This design was run with modified .lib files in place of the original ASAP7 PDK's. Gate delays, capacitances and power were changed (see the excerpt below), so these are not the results of the original ASAP7. The PDK's .lef, .gds and wire RC files are unchanged.

<file path="src/rtl/led_debug_ctrl_pkg.sv">
// Shared encodings for the LED debug front end: view modes, byte-select type
// and the byte extraction helper used by the LED mux.
package led_debug_ctrl_pkg;

    typedef enum logic [1:0] {
        MODE_PC   = 2'd0,
        MODE_REG1 = 2'd1,
        MODE_REG2 = 2'd2
    } mode_t;

    typedef logic [1:0] byte_sel_t;

    function automatic logic [7:0] select_byte(input logic [31:0] value, input byte_sel_t sel);
        logic [7:0] b;
        case (sel)
            2'd0:    b = value[7:0];
            2'd1:    b = value[15:8];
            2'd2:    b = value[23:16];
            2'd3:    b = value[31:24];
            default: b = 8'h00;
        endcase
        return b;
    endfunction

endpackage

</file>
<file path="src/rtl/btn_debounce.sv">
// One push-button: 2-FF synchronizer, stability counter and a single-cycle
// pulse on each accepted 0->1 transition.
module btn_debounce
    import led_debug_ctrl_pkg::*;
#(
    parameter int DEBOUNCE_CYCLES = 16
) (
    input  logic clk,
    input  logic reset,
    input  logic raw,
    output logic press
);

    localparam int CNT_W = (DEBOUNCE_CYCLES > 1) ? $clog2(DEBOUNCE_CYCLES) : 1;

    logic             sync1_r;
    logic             sync2_r;
    logic             level_r;
    logic             press_r;
    logic [CNT_W-1:0] cnt_r;

    // Synchronize, then accept the new level on the DEBOUNCE_CYCLES-th consecutive disagreeing cycle.
    always_ff @(posedge clk) begin
        if (reset) begin
            sync1_r <= 1'b0;
            sync2_r <= 1'b0;
            level_r <= 1'b0;
            press_r <= 1'b0;
            cnt_r   <= {CNT_W{1'b0}};
        end else begin
            sync1_r <= raw;
            sync2_r <= sync1_r;
            press_r <= 1'b0;
            if (sync2_r == level_r) begin
                cnt_r <= {CNT_W{1'b0}};
            end else if (cnt_r == CNT_W'(DEBOUNCE_CYCLES - 1)) begin
                cnt_r   <= {CNT_W{1'b0}};
                level_r <= sync2_r;
                press_r <= sync2_r;
            end else begin
                cnt_r <= cnt_r + CNT_W'(1);
            end
        end
    end

    assign press = press_r;

endmodule

</file>
<file path="src/rtl/led_debug_ctrl.sv">
// Debug front end: three debounced buttons pick a view (PC / reg1 / reg2),
// and the LEDs rotate through the bytes of the selected 32-bit value.
module led_debug_ctrl
    import led_debug_ctrl_pkg::*;
#(
    parameter int DEBOUNCE_CYCLES = 16,
    parameter int ROT_CYCLES      = 8
) (
    input  logic        mainClk,
    input  logic        reset,
    input  logic        chreg1,
    input  logic        chreg2,
    input  logic        chPC,
    input  logic [31:0] reg_data,
    input  logic [31:0] pc,
    output logic [4:0]  reg_addr,
    output logic [1:0]  mode,
    output logic [1:0]  byte_sel,
    output logic [7:0]  led
);

    localparam int ROT_W = (ROT_CYCLES > 1) ? $clog2(ROT_CYCLES) : 1;

    logic             pc_press_s;
    logic             reg1_press_s;
    logic             reg2_press_s;
    logic             any_press_s;
    mode_t            mode_r;
    logic [4:0]       idx1_r;
    logic [4:0]       idx2_r;
    logic [4:0]       reg_addr_r;
    logic [ROT_W-1:0] rot_cnt_r;
    byte_sel_t        byte_sel_r;
    logic [31:0]      disp_s;
    logic [7:0]       led_r;

    btn_debounce #(.DEBOUNCE_CYCLES(DEBOUNCE_CYCLES)) u_db_pc (
        .clk(mainClk), .reset(reset), .raw(chPC), .press(pc_press_s)
    );
    btn_debounce #(.DEBOUNCE_CYCLES(DEBOUNCE_CYCLES)) u_db_reg1 (
        .clk(mainClk), .reset(reset), .raw(chreg1), .press(reg1_press_s)
    );
    btn_debounce #(.DEBOUNCE_CYCLES(DEBOUNCE_CYCLES)) u_db_reg2 (
        .clk(mainClk), .reset(reset), .raw(chreg2), .press(reg2_press_s)
    );

    assign any_press_s = pc_press_s | reg1_press_s | reg2_press_s;

    // View FSM: chPC beats chreg1 beats chreg2; repeat press in a register view steps its index.
    always_ff @(posedge mainClk) begin
        if (reset) begin
            mode_r     <= MODE_PC;
            idx1_r     <= 5'd0;
            idx2_r     <= 5'd0;
            reg_addr_r <= 5'd0;
        end else if (pc_press_s) begin
            mode_r     <= MODE_PC;
            reg_addr_r <= 5'd0;
        end else if (reg1_press_s) begin
            if (mode_r == MODE_REG1) begin
                idx1_r     <= idx1_r + 5'd1;
                reg_addr_r <= idx1_r + 5'd1;
            end else begin
                mode_r     <= MODE_REG1;
                reg_addr_r <= idx1_r;
            end
        end else if (reg2_press_s) begin
            if (mode_r == MODE_REG2) begin
                idx2_r     <= idx2_r + 5'd1;
                reg_addr_r <= idx2_r + 5'd1;
            end else begin
                mode_r     <= MODE_REG2;
                reg_addr_r <= idx2_r;
            end
        end
    end

    // Byte rotation; any accepted press (even a dropped one) restarts at byte 0.
    always_ff @(posedge mainClk) begin
        if (reset) begin
            rot_cnt_r  <= {ROT_W{1'b0}};
            byte_sel_r <= 2'd0;
        end else if (any_press_s) begin
            rot_cnt_r  <= {ROT_W{1'b0}};
            byte_sel_r <= 2'd0;
        end else if (rot_cnt_r == ROT_W'(ROT_CYCLES - 1)) begin
            rot_cnt_r  <= {ROT_W{1'b0}};
            byte_sel_r <= byte_sel_r + 2'd1;
        end else begin
            rot_cnt_r <= rot_cnt_r + ROT_W'(1);
        end
    end

    // Display source: live PC in PC view, register-file read data otherwise.
    always_comb begin
        if (mode_r == MODE_PC) begin
            disp_s = pc;
        end else begin
            disp_s = reg_data;
        end
    end

    // LED byte register, refreshed every cycle.
    always_ff @(posedge mainClk) begin
        if (reset) begin
            led_r <= 8'h00;
        end else begin
            led_r <= select_byte(disp_s, byte_sel_r);
        end
    end

    assign reg_addr = reg_addr_r;
    assign mode     = mode_r;
    assign byte_sel = byte_sel_r;
    assign led      = led_r;

endmodule

</file>
<file path="config.mk">
export PLATFORM = asap7
export DESIGN_NAME = led_debug_ctrl
export DESIGN_NICKNAME = d
export VERILOG_FILES = /design/src/rtl/led_debug_ctrl_pkg.sv /design/src/rtl/btn_debounce.sv /design/src/rtl/led_debug_ctrl.sv
export SDC_FILE = /design/constraint.sdc
export NUM_CORES = 1
export LEC_CHECK = 0
export ABC_AREA = 0
export BUFFER_PORTS_ARGS = -buffer_cell BUFx3_ASAP7_75t_R
export CAP_MARGIN = 20
export CORE_MARGIN = 1.5
export CORE_UTILIZATION = 40
export CORNER = WC
export CTS_CLUSTER_DIAMETER = 30
export DETAILED_ROUTE_END_ITERATION = 10
export GPL_TIMING_DRIVEN = 0
export HOLD_SLACK_MARGIN = 12.0
export PLACE_DENSITY = 0.61
export SLEW_MARGIN = 40
export SYNTH_ARGS = -nofsm -noshare
export SYNTH_HDL_FRONTEND = slang
export SYNTH_HIERARCHICAL = 1
export SYNTH_MINIMUM_KEEP_SIZE = 0
export SYNTH_SLANG_ARGS = --single-unit
export WC_NLDM_LIB_FILES = /design/modified/asap7sc7p5t_AO_RVT_SS_nldm_211120.lib /design/modified/asap7sc7p5t_INVBUF_RVT_SS_nldm_220122.lib /design/modified/asap7sc7p5t_OA_RVT_SS_nldm_211120.lib /design/modified/asap7sc7p5t_SIMPLE_RVT_SS_nldm_211120.lib /design/modified/asap7sc7p5t_SEQ_RVT_SS_nldm_220123.lib
</file>
<file path="constraint.sdc">
# times in ps, capacitances in fF
create_clock -name mainClk -period 450 [get_ports mainClk]
set_clock_uncertainty 10 [all_clocks]
set_input_delay 67.5 -clock mainClk [delete_from_list [all_inputs] [get_ports mainClk]]
set_output_delay 67.5 -clock mainClk [all_outputs]
set_load 1 [all_outputs]
</file>
<file path="asap7_excerpts/config.mk">
# Excerpt of asap7/config.mk
# A value set with ?= is a default, which the design's own settings replace.
export DONT_USE_CELLS          = *x1p*_ASAP7* *xp*_ASAP7*
export DONT_USE_CELLS          += SDF* ICG*
export PLACE_DENSITY ?= 0.60
export MIN_ROUTING_LAYER       ?= M2
export MIN_CLK_ROUTING_LAYER   ?= M4
export MAX_ROUTING_LAYER       ?= M7
</file>
<file path="asap7_excerpts/tech.lef">
# Excerpt of asap7/lef/asap7_tech_1x_201209.lef
LAYER M1
  TYPE ROUTING ;
  DIRECTION VERTICAL ;
  PITCH 0.036 ;
  WIDTH 0.018 ;
END M1
LAYER M2
  TYPE ROUTING ;
  DIRECTION HORIZONTAL ;
  WIDTH 0.018 ;
  PITCH 0.045 0.036 ;
END M2
LAYER M3
  TYPE ROUTING ;
  DIRECTION VERTICAL ;
  PITCH 0.036 ;
  WIDTH 0.018 ;
END M3
LAYER M4
  TYPE ROUTING ;
  DIRECTION HORIZONTAL ;
  PITCH 0.048 ;
  WIDTH 0.024 ;
END M4
LAYER M5
  TYPE ROUTING ;
  DIRECTION VERTICAL ;
  PITCH 0.048 ;
  WIDTH 0.024 ;
END M5
LAYER M6
  TYPE ROUTING ;
  DIRECTION HORIZONTAL ;
  PITCH 0.064 ;
  WIDTH 0.032 ;
END M6
LAYER M7
  TYPE ROUTING ;
  DIRECTION VERTICAL ;
  PITCH 0.064 ;
  WIDTH 0.032 ;
  TYPE ROUTING ;
  DIRECTION VERTICAL ;
END M7
# Excerpt of asap7/lef/asap7sc7p5t_28_R_1x_220121a.lef
SITE asap7sc7p5t
  CLASS CORE ;
  SIZE 0.054 BY 0.270 ;
END asap7sc7p5t
</file>
<file path="asap7_excerpts/setRC.tcl">
# Excerpt of asap7/setRC.tcl
# Resistance in kohm and capacitance in fF, per um of wire. Final timing uses extracted values instead.
set_layer_rc -layer M2 -resistance 4.62311E-02 -capacitance 1.84542E-01
set_layer_rc -layer M3 -resistance 3.63251E-02 -capacitance 1.53955E-01
set_layer_rc -layer M4 -resistance 2.03083E-02 -capacitance 1.89434E-01
set_layer_rc -layer M5 -resistance 1.93005E-02 -capacitance 1.71593E-01
set_layer_rc -layer M6 -resistance 1.18619E-02 -capacitance 1.76146E-01
set_layer_rc -layer M7 -resistance 1.25311E-02 -capacitance 1.47030E-01
set_wire_rc -signal -resistance 3.23151E-02 -capacitance 1.73323E-01
set_wire_rc -clock -resistance 5.13971E-02 -capacitance 1.44549E-01
</file>
<file path="asap7_excerpts/modified/cells.lib">
/* modified .lib (not the original values) */
/* Excerpt of the modified library that the flow read. Cells: for some kinds of gate, the type with
   the most total area after synthesis of the first run. Some cells of the worst setup path after
   synthesis of the first run are included. Delay tables are given for some arcs of that path, cut
   to the rows and columns near its slews and loads. Where several tables fit an arc's edges, the
   slowest sets its delay; tables that set no delay on this path are left out. The other tables are
   samples, cut to their first index points. Units and nominal conditions, the same in each file,
   are given once. Other cells, attributes and tables are omitted. */
/* /design/modified/asap7sc7p5t_AO_RVT_SS_nldm_211120.lib (modified) */
library (asap7sc7p5t_AO_RVT_SS_nldm_211120) {
  delay_model : table_lookup;
  capacitive_load_unit (1,ff);
  leakage_power_unit : "1pW";
  time_unit : "1ps";
  voltage_unit : "1V";
  input_threshold_pct_fall : 50;
  input_threshold_pct_rise : 50;
  nom_voltage : 0.63;
  output_threshold_pct_fall : 50;
  output_threshold_pct_rise : 50;
  slew_lower_threshold_pct_fall : 10;
  slew_lower_threshold_pct_rise : 10;
  slew_upper_threshold_pct_fall : 90;
  slew_upper_threshold_pct_rise : 90;
  lu_table_template (delay_template_7x7_x1) {
    variable_1 : input_net_transition;
    variable_2 : total_output_net_capacitance;
  }
  power_lut_template (power_template_7x7_x1) {
    variable_1 : input_transition_time;
    variable_2 : total_output_net_capacitance;
  }
  cell (AO21x1_ASAP7_75t_R) {
    area : 0.08748;
    leakage_power () {
      value : 2664.6;
    }
    pin (Y) {
      direction : output;
      function : "(A1 * A2) + (B)";
      timing () {
        related_pin : "A2";
        timing_sense : positive_unate;
        timing_type : combinational;
        cell_rise (delay_template_7x7_x1) {
          index_1 ("5, 10, 20, 40");
          index_2 ("0.72, 1.44");
          values ( \
            "21.0403, 25.54", \
            "22.3157, 26.8038", \
            "25.1331, 29.6117", \
            "29.9285, 34.4486" \
          );
        }
      }
      internal_power () {
        related_pin : "B";
        when : "(!A1 * !A2)";
        rise_power (power_template_7x7_x1) {
          index_1 ("5, 10");
          index_2 ("0.72, 1.44, 2.88");
          values ( \
            "0.11642, 0.120239, 0.123158", \
            "0.113048, 0.117015, 0.120209" \
          );
        }
      }
    }
    pin (A1) {
      direction : input;
      capacitance : 0.41675;
    }
    pin (A2) {
      direction : input;
      capacitance : 0.427884;
    }
    pin (B) {
      direction : input;
      capacitance : 0.428604;
    }
  }
}
/* /design/modified/asap7sc7p5t_INVBUF_RVT_SS_nldm_220122.lib (modified) */
library (asap7sc7p5t_INVBUF_RVT_SS_nldm_211120) {
  lu_table_template (delay_template_7x7_x1) {
    variable_1 : input_net_transition;
    variable_2 : total_output_net_capacitance;
  }
  cell (BUFx2_ASAP7_75t_R) {
    area : 0.0729;
    leakage_power () {
      value : 2809.99;
    }
    pin (Y) {
      direction : output;
      function : "A";
    }
    pin (A) {
      direction : input;
      capacitance : 0.53689;
    }
  }
  cell (BUFx6f_ASAP7_75t_R) {
    area : 0.1458;
    pin (Y) {
      direction : output;
      function : "A";
      timing () {
        related_pin : "A";
        timing_sense : positive_unate;
        timing_type : combinational;
        cell_rise (delay_template_7x7_x1) {
          index_1 ("10, 20, 40");
          index_2 ("2.88, 5.76, 11.52, 23.04");
          values ( \
            "25.1276, 29.4422, 36.9064, 51.165", \
            "29.2211, 33.4281, 40.8913, 55.1188", \
            "36.6008, 40.781, 48.3517, 62.5691" \
          );
        }
      }
    }
    pin (A) {
      direction : input;
      capacitance : 1.18639;
    }
  }
  cell (INVx1_ASAP7_75t_R) {
    area : 0.04374;
    leakage_power () {
      value : 1965.9;
    }
    pin (Y) {
      direction : output;
      function : "!A";
    }
    pin (A) {
      direction : input;
      capacitance : 0.463013;
    }
  }
  cell (INVx8_ASAP7_75t_R) {
    area : 0.1458;
    pin (Y) {
      direction : output;
      function : "!A";
      timing () {
        related_pin : "A";
        timing_sense : negative_unate;
        timing_type : combinational;
        cell_fall (delay_template_7x7_x1) {
          index_1 ("20, 40, 80");
          index_2 ("5.76, 11.52");
          values ( \
            "12.5897, 16.5917", \
            "16.876, 22.5435", \
            "22.736, 30.6118" \
          );
        }
      }
    }
    pin (A) {
      direction : input;
      capacitance : 3.41911;
    }
  }
}
/* /design/modified/asap7sc7p5t_OA_RVT_SS_nldm_211120.lib (modified) */
library (asap7sc7p5t_OA_RVT_SS_nldm_211120) {
  lu_table_template (delay_template_7x7_x1) {
    variable_1 : input_net_transition;
    variable_2 : total_output_net_capacitance;
  }
  cell (OAI21x1_ASAP7_75t_R) {
    area : 0.11664;
    leakage_power () {
      value : 3322.03;
    }
    pin (Y) {
      direction : output;
      function : "(!A1 * !A2) + (!B)";
      timing () {
        related_pin : "A1";
        timing_sense : negative_unate;
        timing_type : combinational;
        cell_rise (delay_template_7x7_x1) {
          index_1 ("5, 10, 20");
          index_2 ("0.72, 1.44");
          values ( \
            "11.0318, 14.4455", \
            "12.0617, 15.4591", \
            "14.2703, 17.6763" \
          );
        }
      }
    }
    pin (A1) {
      direction : input;
      capacitance : 1.05909;
    }
    pin (A2) {
      direction : input;
      capacitance : 0.900598;
    }
    pin (B) {
      direction : input;
      capacitance : 1.20259;
    }
  }
}
/* /design/modified/asap7sc7p5t_SIMPLE_RVT_SS_nldm_211120.lib (modified) */
library (asap7sc7p5t_SIMPLE_RVT_SS_nldm_211120) {
  lu_table_template (delay_template_7x7_x1) {
    variable_1 : input_net_transition;
    variable_2 : total_output_net_capacitance;
  }
  power_lut_template (power_template_7x7_x1) {
    variable_1 : input_transition_time;
    variable_2 : total_output_net_capacitance;
  }
  cell (AND3x1_ASAP7_75t_R) {
    area : 0.08748;
    leakage_power () {
      value : 3467.94;
    }
    pin (Y) {
      direction : output;
      function : "(A * B * C)";
      timing () {
        related_pin : "A";
        timing_sense : positive_unate;
        timing_type : combinational;
        cell_rise (delay_template_7x7_x1) {
          index_1 ("5, 10");
          index_2 ("0.72, 1.44, 2.88");
          values ( \
            "29.774, 35.1903, 44.5868", \
            "30.8978, 36.2822, 45.7056" \
          );
        }
      }
      internal_power () {
        related_pin : "C";
        rise_power (power_template_7x7_x1) {
          index_1 ("5, 10");
          index_2 ("0.72, 1.44");
          values ( \
            "0.102579, 0.106391", \
            "0.100131, 0.103858" \
          );
        }
      }
    }
    pin (A) {
      direction : input;
      capacitance : 0.400528;
    }
    pin (B) {
      direction : input;
      capacitance : 0.373127;
    }
    pin (C) {
      direction : input;
      capacitance : 0.37255;
    }
  }
  cell (NAND2x1_ASAP7_75t_R) {
    area : 0.08748;
    leakage_power () {
      value : 1346.27;
    }
    pin (Y) {
      direction : output;
      function : "(!A) + (!B)";
      timing () {
        related_pin : "A";
        timing_sense : negative_unate;
        timing_type : combinational;
        cell_rise (delay_template_7x7_x1) {
          index_1 ("5, 10, 20");
          index_2 ("0.72, 1.44, 2.88");
          values ( \
            "13.5866, 17.8947, 26.3294", \
            "15.079, 19.4241, 27.8938", \
            "18.29, 22.6087, 31.0787" \
          );
        }
      }
    }
    pin (A) {
      direction : input;
      capacitance : 0.684425;
    }
    pin (B) {
      direction : input;
      capacitance : 0.684089;
    }
  }
  cell (NOR2x1_ASAP7_75t_R) {
    area : 0.08748;
    leakage_power () {
      value : 1798.86;
    }
    pin (Y) {
      direction : output;
      function : "(!A * !B)";
      timing () {
        related_pin : "A";
        timing_sense : negative_unate;
        timing_type : combinational;
        cell_rise (delay_template_7x7_x1) {
          index_1 ("5, 10, 20");
          index_2 ("0.72, 1.44, 2.88");
          values ( \
            "16.1759, 21.57, 32.2405", \
            "18.0691, 23.5032, 34.2176", \
            "21.3466, 26.8213, 37.6008" \
          );
        }
      }
    }
    pin (A) {
      direction : input;
      capacitance : 0.893195;
    }
    pin (B) {
      direction : input;
      capacitance : 0.907871;
    }
  }
  cell (OR3x1_ASAP7_75t_R) {
    area : 0.08748;
    leakage_power () {
      value : 1898.75;
    }
    pin (Y) {
      direction : output;
      function : "(A) + (B) + (C)";
    }
    pin (A) {
      direction : input;
      capacitance : 0.488769;
    }
    pin (B) {
      direction : input;
      capacitance : 0.454704;
    }
    pin (C) {
      direction : input;
      capacitance : 0.455167;
    }
  }
  cell (OR5x2_ASAP7_75t_R) {
    area : 0.13122;
    pin (Y) {
      direction : output;
      function : "(A) + (B) + (C) + (D) + (E)";
      timing () {
        related_pin : "D";
        timing_sense : positive_unate;
        timing_type : combinational;
        cell_fall (delay_template_7x7_x1) {
          index_1 ("5, 10, 20");
          index_2 ("2.88, 5.76");
          values ( \
            "73.9335, 83.9067", \
            "74.9026, 84.8349", \
            "76.4834, 86.4465" \
          );
        }
      }
    }
    pin (A) {
      direction : input;
      capacitance : 0.429316;
    }
    pin (B) {
      direction : input;
      capacitance : 0.384545;
    }
    pin (C) {
      direction : input;
      capacitance : 0.383075;
    }
    pin (D) {
      direction : input;
      capacitance : 0.385161;
    }
    pin (E) {
      direction : input;
      capacitance : 0.418764;
    }
  }
  cell (XOR2x2_ASAP7_75t_R) {
    area : 0.16038;
    leakage_power () {
      value : 5858.92;
    }
    pin (Y) {
      direction : output;
      function : "(A * !B) + (!A * B)";
      timing () {
        related_pin : "B";
        timing_sense : negative_unate;
        timing_type : combinational;
        when : "A";
        cell_rise (delay_template_7x7_x1) {
          index_1 ("10, 20, 40");
          index_2 ("1.44, 2.88, 5.76");
          values ( \
            "56.2308, 62.9861, 74.635", \
            "60.2196, 66.9805, 78.6192", \
            "67.7246, 74.4669, 86.125" \
          );
        }
      }
    }
    pin (A) {
      direction : input;
      capacitance : 0.762529;
    }
    pin (B) {
      direction : input;
      capacitance : 0.81104;
    }
  }
}
/* /design/modified/asap7sc7p5t_SEQ_RVT_SS_nldm_220123.lib (modified) */
library (asap7sc7p5t_SEQ_RVT_SS_nldm_220123) {
  lu_table_template (delay_template_7x7) {
    variable_1 : input_net_transition;
    variable_2 : total_output_net_capacitance;
  }
  power_lut_template (passive_power_template_7x1) {
    variable_1 : input_transition_time;
  }
  cell (DFFHQNx1_ASAP7_75t_R) {
    area : 0.2916;
    leakage_power () {
      value : 8405.8;
    }
    pin (QN) {
      direction : output;
      function : "IQN";
      timing () {
        related_pin : "CLK";
        timing_sense : non_unate;
        timing_type : rising_edge;
        cell_rise (delay_template_7x7) {
          index_1 ("5, 10, 20");
          index_2 ("0.72, 1.44");
          values ( \
            "62.6931, 69.6466", \
            "64.3375, 71.2862", \
            "67.6864, 74.6307" \
          );
        }
      }
    }
    pin (CLK) {
      direction : input;
      capacitance : 0.343911;
      internal_power () {
        when : "(!D * !QN)";
        fall_power (passive_power_template_7x1) {
          index_1 ("5, 10, 20");
          values ( \
            "0.442276, 0.440215, 0.4362" \
          );
        }
      }
    }
    pin (D) {
      direction : input;
      capacitance : 0.404039;
    }
    ff (IQN,IQNN) {
      clocked_on : "CLK";
      next_state : "!D";
    }
  }
}
</file>
# results with the modified .lib
After elaboration in Yosys (flattened, before gate mapping)
Index checks and enable logic that the tools add are counted.
{"block": "op_classes", "n_addsub": 7, "n_eq_ne": 14, "muxes": 10, "bitwise": 10, "n_reduce_logical": 18}
{"cell": "$mux W32", "count": 1}
{"cell": "$pmux W8 S4", "count": 1}
{"cell": "$reduce_or A3 Y1", "count": 7}
{"cell": "$mux W5", "count": 4}
{"cell": "$add A4 B1 Y4 const B", "count": 3}
{"cell": "$eq A4 B4 Y1 const B", "count": 3}
{"cell": "$add A5 B1 Y5 const B", "count": 2}
{"cell": "$mux W2", "count": 4}
{"cell": "$not A1 Y1", "count": 8}
{"cell": "$reduce_and A2 Y1", "count": 4}
{"cell": "$eq A2 B2 Y1 const B", "count": 3}
{"cell": "$reduce_and A3 Y1", "count": 2}
{"cell": "$eq A2 B1 Y1 const B", "count": 2}
{"cell": "$logic_not A2 Y1", "count": 2}
{"cell": "$reduce_or A2 Y1", "count": 2}
{"cell": "$add A3 B1 Y3 const B", "count": 1}
{"cell": "$eq A1 B1 Y1", "count": 3}
{"cell": "$eq A3 B3 Y1 const B", "count": 1}
{"cell": "$add A2 B1 Y2 const B", "count": 1}
{"cell": "$ne A2 B1 Y1 const B", "count": 1}
{"cell": "$ne A2 B2 Y1 const B", "count": 1}
{"cell": "$or A1 B1 Y1", "count": 2}
{"cell": "$reduce_bool A2 Y1", "count": 1}
{"block": "totals", "regBits": 54, "input_bits": 69, "out_inout_bits": 17, "elab_cells": 81}

Depth between registers and ports, before layout
Gate-level depths: netlist of the first run.
{"block": "logic_depth", "depth_word": 4, "depth_mapped": 7}

Modules after synthesis
Netlist of the first run, hierarchy kept.
{"mod": "led_debug_ctrl", "instances": 1, "cells_each": 251, "area_per_inst_um2": 29.510}
{"mod": "btn_debounce", "instances": 3, "cells_each": 31, "area_per_inst_um2": 4.432}

Worst setup path after synthesis of the first run
Ideal clock, no wire load.
{"block": "synth_timing", "kind": "reg2reg", "start": "reg mode_r[0] (netlist: mode[0])", "end": "reg reg_addr_r[3] (netlist: reg_addr[3])", "setup_ps": 24.6, "arrival_ps": 329.3, "t_required_ps": 415.4, "slack_ps": 86.1, "stages_incl_launch_ff": 8, "n_path_buf": 2, "synth_period_minus_slack_ps": 363.9, "cell_sequence": "DFFHQNx1 > BUFx6f > INVx8 > OR5x2 > XOR2x2 > AO21x1 > AO21x1 > BUFx6f"}
{"block": "synth_via", "elab_chain_cells": 4, "word_cells_on_any_way": 6, "classes_between": "2 x eq/ne; 4 x mux"}
{"item": "start, declared", "line_no": "led_debug_ctrl.sv:28", "source": "mode_t mode_r;"}
{"item": "start signal, assigned", "line_no": "led_debug_ctrl.sv:52", "source": "mode_r <= MODE_PC;"}
{"item": "start signal, assigned", "line_no": "led_debug_ctrl.sv:57", "source": "mode_r <= MODE_PC;"}
{"item": "start signal, assigned", "line_no": "led_debug_ctrl.sv:64", "source": "mode_r <= MODE_REG1;"}
{"item": "$eq A2 B2 Y1", "line_no": "led_debug_ctrl.sv:68", "source": "if (mode_r == MODE_REG2) begin"}
{"item": "$mux W5"}
{"item": "$mux W5", "line_no": "led_debug_ctrl.sv:67", "source": "end else if (reg2_press_s) begin"}
{"item": "$mux W5 *", "line_no": "led_debug_ctrl.sv:59", "source": "end else if (reg1_press_s) begin"}
{"item": "end signal, assigned", "line_no": "led_debug_ctrl.sv:62", "source": "reg_addr_r <= idx1_r + 5'd1;"}
{"item": "end signal, assigned", "line_no": "led_debug_ctrl.sv:70", "source": "reg_addr_r <= idx2_r + 5'd1;"}
{"item": "end signal, assigned", "line_no": "led_debug_ctrl.sv:73", "source": "reg_addr_r <= idx2_r;"}
{"item": "end, declared", "line_no": "led_debug_ctrl.sv:31", "source": "logic [4:0] reg_addr_r;"}
Mark *: on every way between the ends. The rest lies on a longest branch, timed or not. The select of a mux whose other input is x is not followed.
A chain may end at the register's enable or synchronous reset.

Worst setup path after layout of the first run
{"block": "layout_timing", "start": "reg mode_r[1] (netlist: mode[1])", "end": "reg led_r[3] (netlist: led[3])"}
{"block": "layout_via", "elab_chain_cells": 3}
{"item": "$logic_not A2 Y1", "line_no": "led_debug_ctrl.sv:96", "source": "if (mode_r == MODE_PC) begin"}
{"item": "$mux W32", "line_no": "led_debug_ctrl.sv:96"}
{"item": "$pmux W8 S4", "line_no": "led_debug_ctrl_pkg.sv:15", "source": "case (sel)"}
{"item": "end signal, assigned", "line_no": "led_debug_ctrl.sv:108", "source": "led_r <= select_byte(disp_s, byte_sel_r);"}
{"item": "end, declared", "line_no": "led_debug_ctrl.sv:35", "source": "logic [7:0] led_r;"}
Every way passes these cells.

Use of the excerpt's cells after synthesis of the first run
{"lib_cell": "DFFHQNx1", "count": 54, "area_um2": 15.746}
{"lib_cell": "AND3x1", "count": 48, "area_um2": 4.199}
{"lib_cell": "AO21x1", "count": 39, "area_um2": 3.412}
{"lib_cell": "XOR2x2", "count": 12, "area_um2": 1.925}
{"lib_cell": "BUFx2", "count": 20, "area_um2": 1.458}
{"lib_cell": "OR3x1", "count": 15, "area_um2": 1.312}
{"lib_cell": "INVx1", "count": 29, "area_um2": 1.268}
{"lib_cell": "OAI21x1", "count": 10, "area_um2": 1.166}
{"lib_cell": "NAND2x1", "count": 11, "area_um2": 0.962}
{"lib_cell": "NOR2x1", "count": 10, "area_um2": 0.875}
{"lib_cell": "BUFx6f", "count": 3, "area_um2": 0.437}
{"lib_cell": "INVx8", "count": 1, "area_um2": 0.146}
{"lib_cell": "OR5x2", "count": 1, "area_um2": 0.131}
{"lib_cell": "types not in the excerpt (17)", "count": 91, "area_um2": 9.769}
{"lib_cell": "total", "count": 344, "area_um2": 42.807}

Cell delays on the worst setup path before layout of the first run
Ideal clock, no wire load.
{"block": "synth_path_start", "kind": "reg2reg", "launch_clock_arrival_ps": 0.0}
{"lib_cell": "DFFHQNx1", "arc": "CLK->QN", "edges": "rise->rise", "in_slew_ps": 0.0, "fanout": 1, "output_load_fF": 1.19, "arc_delay_ps": 65.6}
{"lib_cell": "BUFx6f", "arc": "A->Y", "edges": "rise->rise", "in_slew_ps": 32.0, "fanout": 10, "output_load_fF": 7.69, "arc_delay_ps": 40.4}
{"lib_cell": "INVx8", "arc": "A->Y", "edges": "rise->fall", "in_slew_ps": 27.7, "fanout": 8, "output_load_fF": 4.48, "arc_delay_ps": 13.2}
{"lib_cell": "OR5x2", "arc": "D->Y", "edges": "fall->fall", "in_slew_ps": 12.6, "fanout": 5, "output_load_fF": 3.05, "arc_delay_ps": 75.9}
{"lib_cell": "XOR2x2", "arc": "B->Y", "edges": "fall->rise", "in_slew_ps": 33.4, "fanout": 1, "output_load_fF": 0.43, "arc_delay_ps": 60.5}
{"lib_cell": "AO21x1", "arc": "A2->Y", "edges": "rise->rise", "in_slew_ps": 15.6, "fanout": 1, "output_load_fF": 0.43, "arc_delay_ps": 22.1}
{"lib_cell": "AO21x1", "arc": "A2->Y", "edges": "rise->rise", "in_slew_ps": 12.7, "fanout": 1, "output_load_fF": 1.19, "arc_delay_ps": 26.0}
{"lib_cell": "BUFx6f", "arc": "A->Y", "edges": "rise->rise", "in_slew_ps": 20.3, "fanout": 1, "output_load_fF": 0.40, "arc_delay_ps": 25.7}
{"block": "synth_capture", "arrival_ps": 329.3, "t_required_ps": 415.4, "slack_ps": 86.1}

# results with the modified .lib
==> run metrics, run 1 <==
CTS buffer count=5; commonest non-fill, non-tap cell in the layout=BUFx3; CTS Buffer Depth=2; pin count of the biggest net entering global routing=17; Worst-Margin Slew=91.0 ps; number of distinct library cells after synthesis=30; Hold Path End=led[6]; Die ar.=178 um^2; Ports=86; CTS tree=built; Starting Density=0.415; clock period minus worst slack=427 ps; cell-internal power=180 uW; layout cell share with drive strength beyond 1=0.460; largest family of logic cells by synthesized area=simple AND/OR/NAND/NOR gates; Peak VDD IR=0.00277 V; Chip Width=13.3 um; area growth from synthesis to layout=27.6%; CP max FO=10; crit path launch=mode[1]; vias in the first global route=3,031; compound-cell area share of the yosys netlist=0.207; overflow left after global routing=0; routed len/inst=1.86 um; CTS sink count=54; R2R Setup Slk=23 ps; switching share of power=0.175; drt drc=0; pwr/cell area=4030 mW/mm^2; r2r startpoint=mode[1]; DRT antenna net count=0; Syn Nets=413; kind of start point of the critical path=flip-flop; Comb pwr share=0.161; Max Fclk=2340 MHz; Fin. Hold Viols=0; first-pass GRT wire length=1.49 mm; via count=3,314; most frequent cells in the layout=94 x BUFx3, 54 x DFFHQNx1, 48 x AND3x1; Worst-path clk slew=71 ps; final wirelength=980 um; static leakage=1.50 uW; Root Buffer=BUFx2; Tot GR Track Use=0.0658; Clock Power Share=0.328; yosys warns=35; Worst Hold Class=in -> reg; final net count=523; Detailed Route Iter0 Violations=59; Crit. End Element=flip-flop; post-synthesis adder-cell area fraction=0; cells on worst reg2reg path=8; row count=37; DP Wirelength=749 um; status=finished clean; synth top area cells=DFFHQNx1 37%, AND3x1 9.8%, AO21x1 8.0%, AO22x1 4.9%, AND2x2 4.7%; Die Span Y=13.3 um; Util after Layout=0.530; XOR/XNOR Fraction of Synth Area=0.0688; top-area cell type share of the netlist area=0.368; RSZ-0062 raised after global routing=no; Slew headroom=0.716; maxcap violations=0; Routability Congestion=0.550; Port Buffers=85; Crit Path Class=reg -> reg; max-slew violations=0; register area share after synthesis=0.368; TNS Setup=0 ps; switching pwr=38.6 uW; antenna cell count=0; Yosys reg bits=54; Seq pwr share=0.512; cell total after placement=503; H-tree depth=2; Cells after Synth=344; CORE AREA=103 um^2; routed vias/inst=6.28; Worst Path Arrival=500 ps; RR Endpoint=led[3]; Mean Syn Cell Area=0.124 um^2; 1st-pass router iterations=4; crit share post-route=0.950; WHS Path Cells=4; Setup-failing EPs final=0; Critical Path RT=523 ps; HP Start=reg_data[14]; area of the mapped netlist=42.8 um^2; post-synth top area cell=DFFHQNx1; Clk Latency, worst-skew pair=100 ps; fraction of the mapped netlist area in simple logic gates=0.255; Cell Count, Final, Fillers Out=528
power groups by stage:
| stage | Combinational (uW) | Clock, uW | Sequential [uW] |
|---|---|---|---|
| 2_1_floorplan | 15.5 | 0 | 117 |
| 5_1_grt | 36.7 | 77.3 | 113 |
| 3_3_place_gp | 32.6 | 0 | 117 |
| 4_1_cts | 34.5 | 74.4 | 113 |
| 6_report | 35.3 | 72.1 | 113 |
| 3_5_place_dp | 32.7 | 0 | 117 |
routing by layer:
| layer | wire [um] | up-vias | track usage |
|---|---|---|---|
| M4 | 69 | 80 | 0.0211 |
| M3 | 438 | 173 | 0.121 |
| M1 | - | 1374 | - |
| M2 | 378 | 1687 | 0.139 |
| M5 | 93 | 0 | 0.0431 |
| M7 | 0 | - | 0 |
| M6 | 0 | 0 | 0 |
repair_timing:
item,4_1_cts,5_1_grt
setup endpoints to repair,0,0
gates resized for setup,0,0
hold buffers,11,7
setup buffers,0,0
endpoints found under the hold margin,9,5
cells in the mapped netlist:
master and number:
INVx8 1, AND4x1 1, OAI21x1 10, XOR2x1 1
OR5x2 1, OR2x4 1, DFFHQNx1 54, INVx2 4
AO22x1 16, AND3x1 48, OA21x2 10, OA211x2 7
XNOR2x1 3, XOR2x2 12, INVx1 29, OR4x1 6
OA31x2 1, NOR2x1 10, BUFx6f 3, AND2x2 23
AO21x1 39, AO221x1 1, OR2x2 4, OR5x1 1
BUFx2 20, XNOR2x2 2, OR3x1 15, NAND2x1 11
OR4x2 1, BUFx3 9
sequential cells by signal (all words and copies together) (netlist names), 2 cells and up:
name and cells:
byte_sel 2, idx1_r 5, u_db_pc/cnt_r 4, idx2_r 5, reg_addr 5, mode 2, u_db_reg2/cnt_r 4, rot_cnt_r 3
u_db_reg1/cnt_r 4, led 8
cell families (layout without fill, tap and decap cells):
group	count (synthesis)	count (layout)
AND/OR/NAND/NOR	122	122
AO/OA/AOI/OAI	84	84
buffers and inverters	66	176
flip-flops	54	54
XOR/XNOR	18	18
worst max-delay path by stage:
stage                  end  slack (ps)  cells after the start
6_report            led[3]          23                      8
2_1_floorplan  reg_addr[3]          86                      7
5_1_grt             led[3]           8                      8
3_3_place_gp     idx2_r[3]          72                      6
4_1_cts          idx2_r[3]          63                      6
3_5_place_dp     idx2_r[3]          73                      6
worst max-delay path, stage by stage (launching register included):
cell and delay (ps):
DFFHQNx1 100, BUFx2 63, NAND2x1 40, BUFx2 62
AO21x1 31, AO22x1 26, BUFx2 28, OA21x2 21
BUFx2 26
layout make-up:
type / count / area (um^2)
fillers: 566 / 48.4
multi-input cells: 224 / 22.7
flip-flops and latches: 54 / 15.7
repair buffers: 103 / 8.75
plain buffers: 32 / 2.68
well taps: 74 / 2.16
inverters: 34 / 1.65
clock buffers: 7 / 0.919
per-stage QoR:
| step | total power, uW | hold WS, ps | setup WS [ps] | cell area (um^2) |
|---|---|---|---|---|
| 2_1_floorplan | 132 | 52.1 | 86.1 | 42.8 |
| 4_1_cts | 221 | 12.1 | 62.8 | 54.1 |
| 6_report | 220 | 23.8 | 22.5 | 54.6 |
| 5_1_grt | 227 | 12.0 | 8.22 | 54.6 |
| 3_3_place_gp | 150 | 58.3 | 72.0 | 52.4 |
| 3_5_place_dp | 150 | 58.9 | 72.6 | 52.4 |
No activity file was read; power rests on OpenSTA's default activity.
==> inputs of run 2 (changes only) <==
- clock period: 450 -> 410 ps (I/O delays scaled with it)
# results with the modified .lib
==> run metrics, run 2 (same netlist as run 1, synthesis figures left out) <==
drt drc=0 (unchanged); Peak VDD IR=0.00308 V (+11%); layout cell share with drive strength beyond 1=0.487 (+0.0271); DRT antenna net count=0 (unchanged); status=finished clean; pin count of the biggest net entering global routing=17 (unchanged); final net count=547 (+4.6%); first-pass GRT wire length=1.50 mm (+0.54%); maxcap violations=0 (unchanged); Routability Congestion=0.550 (unchanged); Starting Density=0.415 (unchanged); CORE AREA=103 um^2 (unchanged); 1st-pass router iterations=3 (-1); FILL cells=554 (-2.1%); crit path cell chain=BUFx2 > NAND2x1 > BUFx2 > AO21x1 > AO22x1 > BUFx2 > OA21x2; commonest non-fill, non-tap cell in the layout=BUFx3; Worst-Margin Slew=86.5 ps (-4.44 ps); Ports=86 (unchanged); Chip Width=13.3 um (unchanged); DP Wirelength=749 um (unchanged); Fin. Hold Viols=0 (unchanged); slowest cell on the critical path=DFFHQNx1; via count=3,413 (+3.0%); Worst Hold Class=in -> reg; Port Buffers=85 (unchanged); antenna cell count=0 (unchanged); overflow left after global routing=0 (unchanged); max-slew violations=0 (unchanged); Detailed Route Iter0 Violations=61 (+3.4%); Critical Path RT=484 ps (-39 ps); CTS tree=built; max reg flops=8 (unchanged); Resized cells post-CTS=0 (unchanged); vias in the first global route=3,080 (+1.6%); pwr/cell area=4350 mW/mm^2 (+8.1%); Crit Path Class=reg -> reg; routed len/inst=1.80 um (-3.0%); Util after Layout=0.547 (+0.0171); kind of start point of the critical path=flip-flop; Worst-path clk slew=72 ps (about the same); CP Buf/Inv Count=3 (-1); Max Fclk=2520 MHz (+7.6%); routed vias/inst=6.18 (-1.5%); R2R Setup Slk=13 ps (-10 ps); H-tree depth=2 (unchanged); Clk Latency, worst-skew pair=100 ps (about the same); Slew headroom=0.730 (+0.0139); CTS Buffer Depth=2 (unchanged); Die ar.=178 um^2 (unchanged); clock period minus worst slack=397 ps (-30.2 ps); RSZ-0062 raised after global routing=no; TNS Setup=0 ps (unchanged); Setup-failing EPs final=0 (unchanged); Tot GR Track Use=0.0661 (+0.000271); Root Buffer=BUFx2; row count=37 (unchanged); area growth from synthesis to layout=31.7%; final wirelength=994 um (+1.4%); Reg area=15.7 um^2 (unchanged); static leakage=1.54 uW (+2.3%); CTS buffer count=5 (unchanged); Crit. End Element=flip-flop; CP max FO=10 (unchanged); delay-heaviest family, CP=buffers and inverters; Die Span Y=13.3 um (unchanged); Crit path largest cell delay=97 ps (-3 ps); Multi-input gate area=22.7 um^2 (unchanged); Worst Path Arrival=471 ps (-29 ps); CTS sink count=54 (unchanged); crit share post-route=0.969 (+0.0191); crit-path most repeated cell=BUFx2; most frequent cells in the layout=95 x BUFx3, 66 x BUFx2, 54 x DFFHQNx1
[run 2: final cells by class]
| type | count | area share |
|---|---|---|
| multi-input cells | 224 | 0.403 |
| flip-flops and latches | 54 | 0.279 |
| repair buffers | 127 | 0.186 |
| plain buffers | 32 | 0.0476 |
| well taps | 74 | 0.0383 |
| inverters | 34 | 0.0292 |
| clock buffers | 7 | 0.0163 |
[run 2: metal layers]
layer / up-vias / GRT usage / routed length [um]
M7: - / 0 / 0
M6: 0 / 0 / 0
M5: 0 / 0.0410 / 85
M4: 68 / 0.0209 / 64
M3: 176 / 0.124 / 458
M2: 1746 / 0.140 / 386
M1: 1423 / - / -
[run 2: worst paths after layout]
| kind | startpoint | to | cells past startpoint |
|---|---|---|---|
| setup / recovery | mode[1] | led[3] | 7 |
| setup reg to reg | mode[1] | led[3] | 7 |
| hold reg to reg | u_db_reg1/sync1_r | u_db_reg1/sync2_r | 1 |
| hold / removal | reg_data[16] | led[0] | 4 |
[run 2: power by group]
part / internal, uW / total [uW] / switching, uW / leakage, uW
registers: 122 / 123 / 1.46 / 0.376
logic: 32.8 / 42.7 / 8.71 / 1.14
clock network: 46.0 / 79.2 / 33.2 / 0.0246
total: 200 / 245 / 43.4 / 1.54
[run 2: worst reg2reg max path: stages, from the launching register on]
cell	delay [ps]
DFFHQNx1	97
BUFx2	62
NAND2x1	41
BUFx2	63
AO21x1	33
AO22x1	26
BUFx2	28
OA21x2	21
[run 2: repair_timing]
| action | 4_1_cts | 5_1_grt |
|---|---|---|
| endpoints found under the hold margin | 15 | 8 |
| setup buffers | 0 | 1 |
| setup endpoints to repair | 0 | 1 |
| hold buffers | 20 | 21 |
[run 2: per-stage QoR]
step                instances  hold slack, ps  cell area [um^2]  setup WS, ps  power [uW]
floorplan                 344            46.1              42.8          46.1         145
finish                    552            26.4              56.4          12.7         245
global placement          503            58.3              52.4          32.0         164
CTS                       530            12.1              54.8          8.52         244
global route              552            12.1              56.4          1.13         253
detailed placement        503            58.9              52.4          32.6         164
